--- config.mk ---
export PLATFORM = ihp-sg13g2
export DESIGN_NAME = dht11_reader
export DESIGN_NICKNAME = d
export VERILOG_FILES = /design/src/rtl/dht11_reader.sv
export SDC_FILE = /design/constraint.sdc
export NUM_CORES = 1
export LEC_CHECK = 0
export BUFFER_PORTS_ARGS = -buffer_cell sg13g2_buf_4
export CORE_MARGIN = 18
export CORE_UTILIZATION = 62
export DETAILED_ROUTE_END_ITERATION = 10
export GPL_TIMING_DRIVEN = 0
export PLACE_DENSITY = 0.83
export SLEW_MARGIN = 20
export SYNTH_ARGS = -nofsm -noshare
export SYNTH_HDL_FRONTEND = slang
export SYNTH_SLANG_ARGS = --single-unit
--- constraint.sdc ---
create_clock -name clk_i -period 1.7 [get_ports clk_i]
set_input_delay 0.17 -clock clk_i [delete_from_list [all_inputs] [get_ports clk_i]]
set_output_delay 0.17 -clock clk_i [all_outputs]
set_load 0.01 [all_outputs]
--- src/rtl/dht11_reader.sv ---
// DHT11 host-side reader: issues the start pulse, follows the response handshake and captures the 40-bit frame.
// Optional macro DHT_CHECKSUM_CHECK_EN enables the checksum verdict (error code 11) in the CHECK state.
module dht11_reader #(
  parameter int START_LOW_US     = 18000,
  parameter int TIMEOUT_US       = 100,
  parameter int BIT_THRESHOLD_US = 40
) (
  input  logic        clk_i,
  input  logic        reset_i,
  input  logic        microssegundo_i,
  input  logic        start_i,
  input  logic        dht_in_i,
  output logic        dht_oe_o,
  output logic        busy_o,
  output logic        done_o,
  output logic        error_o,
  output logic [1:0]  error_code_o,
  output logic [39:0] data_o
);

  typedef enum logic [3:0] {
    S_IDLE,
    S_START_LOW,
    S_WAIT_RESP,
    S_RESP_LOW,
    S_RESP_HIGH,
    S_BIT_LOW,
    S_BIT_HIGH,
    S_CHECK,
    S_FIN,
    S_ERR
  } state_e;

  localparam logic [14:0] StartLowCnt = 15'(START_LOW_US);
  localparam logic [14:0] TimeoutLast = 15'(TIMEOUT_US - 1);
  localparam logic [14:0] BitThresh   = 15'(BIT_THRESHOLD_US);

  state_e      state_q;
  logic [1:0]  msSync_q;
  logic        msPrev_q;
  logic [1:0]  dhtSync_q;
  logic        dhtPrev_q;
  logic [14:0] usCnt_q;
  logic [14:0] usCnt_d;
  logic [5:0]  bitIdx_q;
  logic [39:0] shift_q;
  logic [39:0] shift_d;
  logic [39:0] alignedShift;
  logic        tick;
  logic        dhtRise;
  logic        dhtFall;
  logic        timeoutHit;

  always_ff @(posedge clk_i) begin
    if (reset_i) begin
      msSync_q  <= '0;
      msPrev_q  <= 1'b0;
      dhtSync_q <= '0;
      dhtPrev_q <= 1'b0;
    end else begin
      msSync_q  <= {msSync_q[0], microssegundo_i};
      msPrev_q  <= msSync_q[1];
      dhtSync_q <= {dhtSync_q[0], dht_in_i};
      dhtPrev_q <= dhtSync_q[1];
    end
  end

  assign tick    = msSync_q[1] & ~msPrev_q;
  assign dhtRise = dhtSync_q[1] & ~dhtPrev_q;
  assign dhtFall = ~dhtSync_q[1] & dhtPrev_q;

  // The timeout fires on the very tick that would bring the count to TIMEOUT_US.
  assign timeoutHit = tick && (usCnt_q == TimeoutLast);

  assign usCnt_d = (tick && (usCnt_q != '1)) ? usCnt_q + 15'd1 : usCnt_q;
  assign shift_d = {shift_q[38:0], (usCnt_q > BitThresh)};

  // bitIdx_q counts bits already captured, so this left-aligns a partial frame.
  assign alignedShift = shift_q << (6'd40 - bitIdx_q);

`ifdef DHT_CHECKSUM_CHECK_EN
  logic [7:0] byteSum;
  logic       checksumBad;
  assign byteSum     = shift_q[39:32] + shift_q[31:24] + shift_q[23:16] + shift_q[15:8];
  assign checksumBad = (byteSum != shift_q[7:0]);
`endif

  always_ff @(posedge clk_i) begin
    if (reset_i) begin
      state_q      <= S_IDLE;
      usCnt_q      <= '0;
      bitIdx_q     <= '0;
      shift_q      <= '0;
      dht_oe_o     <= 1'b0;
      busy_o       <= 1'b0;
      done_o       <= 1'b0;
      error_o      <= 1'b0;
      error_code_o <= 2'b00;
      data_o       <= '0;
    end else begin
      usCnt_q <= usCnt_d;
      done_o  <= 1'b0;
      unique case (state_q)
        S_IDLE: begin
          dht_oe_o <= 1'b0;
          if (start_i) begin
            busy_o       <= 1'b1;
            error_o      <= 1'b0;
            error_code_o <= 2'b00;
            data_o       <= '0;
            shift_q      <= '0;
            bitIdx_q     <= '0;
            dht_oe_o     <= 1'b1;
            usCnt_q      <= '0;
            state_q      <= S_START_LOW;
          end
        end
        S_START_LOW: begin
          if (usCnt_q == StartLowCnt) begin
            dht_oe_o <= 1'b0;
            usCnt_q  <= '0;
            state_q  <= S_WAIT_RESP;
          end
        end
        S_WAIT_RESP: begin
          if (dhtFall) begin
            usCnt_q <= '0;
            state_q <= S_RESP_LOW;
          end else if (timeoutHit) begin
            error_code_o <= 2'b01;
            usCnt_q      <= '0;
            state_q      <= S_ERR;
          end
        end
        S_RESP_LOW: begin
          if (dhtRise) begin
            usCnt_q <= '0;
            state_q <= S_RESP_HIGH;
          end else if (timeoutHit) begin
            error_code_o <= 2'b01;
            usCnt_q      <= '0;
            state_q      <= S_ERR;
          end
        end
        S_RESP_HIGH: begin
          if (dhtFall) begin
            bitIdx_q <= '0;
            usCnt_q  <= '0;
            state_q  <= S_BIT_LOW;
          end else if (timeoutHit) begin
            error_code_o <= 2'b01;
            usCnt_q      <= '0;
            state_q      <= S_ERR;
          end
        end
        S_BIT_LOW: begin
          if (dhtRise) begin
            usCnt_q <= '0;
            state_q <= S_BIT_HIGH;
          end else if (timeoutHit) begin
            error_code_o <= 2'b10;
            usCnt_q      <= '0;
            state_q      <= S_ERR;
          end
        end
        S_BIT_HIGH: begin
          // An edge landing on the timeout tick still counts as a valid bit.
          if (dhtFall) begin
            shift_q  <= shift_d;
            bitIdx_q <= bitIdx_q + 6'd1;
            usCnt_q  <= '0;
            state_q  <= (bitIdx_q == 6'd39) ? S_CHECK : S_BIT_LOW;
          end else if (timeoutHit) begin
            error_code_o <= 2'b10;
            usCnt_q      <= '0;
            state_q      <= S_ERR;
          end
        end
        S_CHECK: begin
          data_o  <= shift_q;
          usCnt_q <= '0;
          state_q <= S_FIN;
`ifdef DHT_CHECKSUM_CHECK_EN
          if (checksumBad) begin
            error_code_o <= 2'b11;
            state_q      <= S_ERR;
          end
`endif
        end
        S_FIN: begin
          done_o  <= 1'b1;
          busy_o  <= 1'b0;
          usCnt_q <= '0;
          state_q <= S_IDLE;
        end
        S_ERR: begin
          done_o  <= 1'b1;
          busy_o  <= 1'b0;
          error_o <= 1'b1;
          data_o  <= alignedShift;
          usCnt_q <= '0;
          state_q <= S_IDLE;
        end
        default: begin
          dht_oe_o <= 1'b0;
          busy_o   <= 1'b0;
          usCnt_q  <= '0;
          state_q  <= S_IDLE;
        end
      endcase
    end
  end

endmodule

==> results of run 1 <==
final cells by class:
cell class	instances	share of cell area
multi-input combinational	648	0.417
sequential	117	0.299
timing repair buffer	149	0.0883
clock buffer	49	0.0784
buffer	120	0.0651
tie	117	0.0442
inverter	18	0.00520
clock inverter	11	0.00312
power by group:
part	total [mW]	internal [mW]	switching (mW)
Clock	3.92	2.80	1.11
Combinational	0.440	0.155	0.285
Sequential	3.77	3.76	0.00771
flip-flops by register name, summed over array words and instances, names as in the netlist:
register,count
busy_o,1
data_o,40
dht_oe_o,1
dhtPrev_q,1
state_q,4
done_o,1
error_o,1
msPrev_q,1
error_code_o,2
usCnt_q,15
shift_q,40
dhtSync_q,2
msSync_q,2
bitIdx_q,6
synthesized netlist by cell type, drive strengths merged (14+ instances only):
library cell / n
nor2b: 26
a21oi: 49
nand4: 14
a21o: 16
buf: 120
nor3: 26
mux2: 38
mux4: 48
inv: 18
a22oi: 87
o21ai: 45
nor2: 104
nand2: 54
nor4: 15
and2: 22
nand3: 21
dfrbpq: 117
nand2b: 18
routing by layer:
metal   part of all wire  GRT usage  vias to the layer above  wire [um]
Metal1                 -          -                     3938          -
Metal2              0.43      0.330                     3927      16700
Metal4              0.13     0.0179                       42       4950
Metal5            0.0090          0                        -        349
Metal3              0.44      0.220                      685      17000
worst max-delay path, cell delays in order (launching register included):
cell and delay [ps]:
dfrbpq_2 180, buf_8 80, buf_8 80, buf_8 90, buf_8 80, buf_8 90, mux4_1 240, buf_1 110
o21ai_1 140, nand3_1 120, o21ai_1 70, a21oi_1 120, a21o_1 180
cells by family after synthesis:
group                  Yosys count  share of synthesized area
AND/OR/NAND/NOR                334                      0.199
AO/OA/AOI/OAI                  210                      0.146
buffers and inverters          138                     0.0884
flip-flops                     117                      0.382
multiplexers                    86                      0.168
XOR/XNOR                        18                     0.0174
other                            1                   0.000483
cells in the final DEF (no fill, tap or decap), types with 51 or more instances in the layout:
cell type / n
nor2_1: 99
buf_2: 58
buf_8: 52
tiehi: 117
a22oi_1: 87
dfrbpq_1: 115
buf_4: 77
nand2_1: 51
buf_1: 113
worst max path at each step:
| stage | from | endpoint | slack [ps] | depth (start not counted) |
|---|---|---|---|---|
| finish | bitIdx_q[1] | data_o[28] | -10 | 12 |
| global route | bitIdx_q[3] | data_o[0] | -40 | 10 |
| CTS | bitIdx_q[3] | data_o[32] | 0.7 | 11 |
| detailed placement | bitIdx_q[1] | data_o[38] | -480 | 13 |
| global placement | bitIdx_q[1] | data_o[24] | 90 | 8 |
| floorplan | bitIdx_q[0] | data_o[26] | 310 | 9 |
timing repair:
item / in CTS / in global routing
hold buffers: 2 / 0
gates resized for setup: 43 / 41
endpoints found under the hold margin: 2 / 0
setup buffers: 5 / 27
endpoints found under the setup margin: 86 / 87
pin swaps: 6 / 18
through the flow:
step,utilization,instance area [um^2],setup slack (ps),power [mW],cells
finish,0.819,19200,-14.8,8.13,1229
global route,0.819,19200,-39.4,8.35,1229
CTS,0.804,18800,0.739,8.10,1203
detailed placement,0.727,17100,-483,4.18,1136
global placement,0.706,16600,86.1,4.15,1068
floorplan,-,15900,306,4.06,1020
==> flow_summary.ini, run 1 <==
[setup_path]
end_kind = flip-flop
r2r_end = data_o[28]
cp_max_fo = 8
r2r_setup_slack_ps = -10
required_ps = 1950
rr_startpoint = bitIdx_q[1]
arrival_ps = 1960
start_kind = flip-flop
reg2reg_depth = 12
criticalPathCategory = reg2reg

[power_and_ir_drop]
p_per_area_mw_per_mm2 = 424
ir_drop_uv = 10300
leakage_nw = 432

[timing]
post-route-period-util = 1.01
finClkSkew_ps = 15.0
fin_ws_ps = -14.8
worst_slew_margin_rel = 0.797
worst_pin_slew_ps = 509
finalSetupViolations = 1
hold_ws_ps = 181
hold_viol_final = 0
drv_fanout = 1
rsz0062_at_grt = true
max_freq_ghz = 0.583
finalCriticalPeriod_ps = 1710
report.final.slew_viol_count = 0
fin_tns_setup_ps = -14.8

[synthesis]
synth_area_leader_cell = dfrbpq_1
synthesis.area_mm2 = 0.0150
synth_top_area_frac = 0.382
synth_seq_cells = 117
synth.yosys.seq_area_share = 0.382
synth.distinct_cells = 35
syn_avg_cell_area_um2 = 16.6
syn_inst = 904
synth-main-ff-cell = dfrbpq_1
yosys_warnings = 1
synth_area_leaders = dfrbpq_1 (38%), mux4_1 (12%), a22oi_1 (6.3%)

[place]
place_congestion = 0.586
dp_hpwl_mm = 28.6
io_buffer_count = 48

[global_route]
grt_start_max_net_pins = 17
first_global_vias = 8139
grt_overflow = 0
track_usage = 0.139
antenna_found_initial = 0
grt_pass1_wl_mm = 57.7

[routing]
route.final.wire_length_mm = 38.9
wire_per_inst_um = 31.7
via_per_inst = 6.99
num_vias = 8592
dr.first_iter.drc_count = 923
drcViolationCount = 0
dr.pass1.iters = 5
ant_nets = 0

[run]
maxCapViolations = 0

[clock_tree]
clk_pin_slew_worst_paths_ps = 20
h-tree-depth = 5
cts_root_buffer = buf_8
cts.path.max_buffers = 3
cts_tree = built
cts_inserted_buffers = 49
cts.sinks = 117
clock_latency_ps = 370

[die]
core_area_mm2 = 0.0234
pin_count = 51
die_area_mm2 = 0.0367
rows = 40
die_y_um = 192
start_util = 0.641
nWellTaps = 0
fp.dieW_um = 192

[cells_and_area]
nFillCells = 834
final_nets = 1225
regArea_mm2 = 0.00574
synthToLayoutAreaGrowth_pct = 27.8
multi_input_area_mm2 = 0.00800
diodes = 0
drive_gt1_frac = 0.188

[worst_hold_path]
hp-start = start_i
min_to = error_o
min_delay_path_depth = 4
min_path_type = in2reg

[outcome]
outcome = complete, but fails checks
violations = max-fanout violations, negative setup slack
Note: power is estimated with default switching activity, not from simulation.
==> run 2, diff against run 1 <==
--- a/config.mk
+++ b/config.mk
@@ -11,6 +11,7 @@
 export DETAILED_ROUTE_END_ITERATION = 10
 export GPL_TIMING_DRIVEN = 0
 export PLACE_DENSITY = 0.83
+export SKIP_CTS_REPAIR_TIMING = 1
 export SLEW_MARGIN = 20
 export SYNTH_ARGS = -nofsm -noshare
 export SYNTH_HDL_FRONTEND = slang
==> run 2 against run 1 <==
Net effect:
- the flow finishes with violations (max-fanout violations)
- count of clock-buffer cells in the layout did not move
- critical path depth fell by 1
- sequential share of layout area hardly changed
- clock power barely moved
- power barely moved
- design area barely moved
- fmax up 0.96%
- sequential cell count unchanged
==> flow_summary.ini, run 2 (synthesis gave the netlist of run 1 again) <==
[routing]
dr.pass1.iters = 5
ant_nets = 0
num_vias = 8491
wl_metal2_mm = 16.7
dr.first_iter.drc_count = 825
route.final.wire_length_mm = 38.3
drcViolationCount = 0
via_per_inst = 6.93
metal3WireLength_mm = 17.0
wire_per_inst_um = 31.2
wl_metal4_mm = 4.37

[setup_path]
start_kind = flip-flop
slowest_delay_ps = 290
required_ps = 1960
cp_common_cell = buf_8
end_kind = flip-flop
arrival_ps = 1960
cp-startpoint = bitIdx_q[1]
crit_chain = buf_8 > buf_8 > buf_4 > buf_8 > buf_8 > mux4_1 > a221oi_1 > buf_2 > or3_1 > nand4_1 > and2_1
rr_startpoint = bitIdx_q[1]
cp_max_fo = 8
criticalPathCategory = reg2reg
crit_slowest_cell = mux4_1

[clock_tree]
cts_root_buffer = buf_8
clk_pin_slew_worst_paths_ps = 20
clock_latency_ps = 380
cts.path.max_buffers = 3
cts_inserted_buffers = 49
cts_tree = built
cts.sinks = 117
h-tree-depth = 5

[cells_and_area]
layoutNonFillerInstCount = 1225
final_common_cell = tiehi
fin_area_mm2 = 0.0192
final_nets = 1221
drive_gt1_frac = 0.184
synthToLayoutAreaGrowth_pct = 27.7
reg_top3 = data_o: 40 flops, shift_q: 40 flops, usCnt_q: 15 flops
fin_util = 0.818
diodes = 0
mostFrequentLayoutCells = tiehi (117), buf_1 (115), dfrbpq_1 (115), nor2_1 (97), a22oi_1 (87)

[die]
die_y_um = 192
pin_count = 51
nWellTaps = 0
rows = 40
core_area_mm2 = 0.0234
start_util = 0.641
die_area_mm2 = 0.0367
fp.dieW_um = 192

[place]
place_congestion = 0.586
dp_hpwl_mm = 28.6
place_ws_ps = -483
placed_area_mm2 = 0.0171
dpl.cell_count = 1136
io_buffer_count = 48

[global_route]
grt_pass1_wl_mm = 57.1
first_global_vias = 8122
grt_overflow = 0
track_usage = 0.137
grt_start_max_net_pins = 17
antenna_found_initial = 0

[timing]
max_freq_ghz = 0.589
post-route-period-util = 0.999
finClkSkew_ps = 17.0
finalSetupViolations = 0
worst_slew_margin_rel = 0.794
drv_fanout = 1
hold_viol_final = 0
finalCriticalPeriod_ps = 1700
report.final.slew_viol_count = 0
fin_tns_setup_ps = 0
fin_ws_ps = 1.51
worst_pin_slew_ps = 516
hold_ws_ps = 162

[power_and_ir_drop]
p_comb_frac = 0.053
p_sw_mw = 1.41
leakage_nw = 432
p_per_area_mw_per_mm2 = 424
internal_power_mw = 6.71
power.share.switching = 0.174
p_total_mw = 8.12
ir_drop_uv = 9160
seq_power_share = 0.464
pwr-share-clk = 0.483

[worst_hold_path]
hp-start = start_i
min_path_type = in2reg

[run]
maxCapViolations = 0

[outcome]
outcome = complete, but fails checks
violations = max-fanout violations
run 2: path summary, 6_finish.rpt:
path / cells past startpoint / end / slack (ps)
worst max-delay path: 11 / data_o[24] / 2
worst min register to register: 1 / msSync_q[1] / 260
worst max register to register: 11 / data_o[24] / 2
worst min-delay path: 3 / state_q[0] / 160
run 2: worst max-delay path: cells and delay by family (launching register included):
family / cells / cell delay [ps]
flops: 1 / 180
compound gates: 1 / 160
buf+inv: 6 / 600
mux: 1 / 290
simple gates: 3 / 340
run 2: cell type report:
class                      count  area (um^2)
buffer                       120         1250
clock buffer                  49         1500
clock inverter                11         59.9
fill                         840         4260
inverter                      18         99.8
multi-input combinational    648         8010
sequential                   117         5740
tie                          117          849
timing repair buffer         145         1670
run 2: power groups by stage:
stage                     combinational [mW]  clock [mW]  sequential, mW
after floorplan                        0.261           0            3.80
after global placement                 0.349           0            3.80
after detailed placement               0.382           0            3.80
after CTS                              0.388        3.93            3.77
after global routing                   0.470        4.10            3.77
final                                  0.432        3.92            3.77
run 2: metal layers:
layer / track usage / part of all wire
Metal3: 0.220 / 0.45
Metal4: 0.0183 / 0.11
Metal5: 0 / 0.0045
Metal2: 0.323 / 0.44
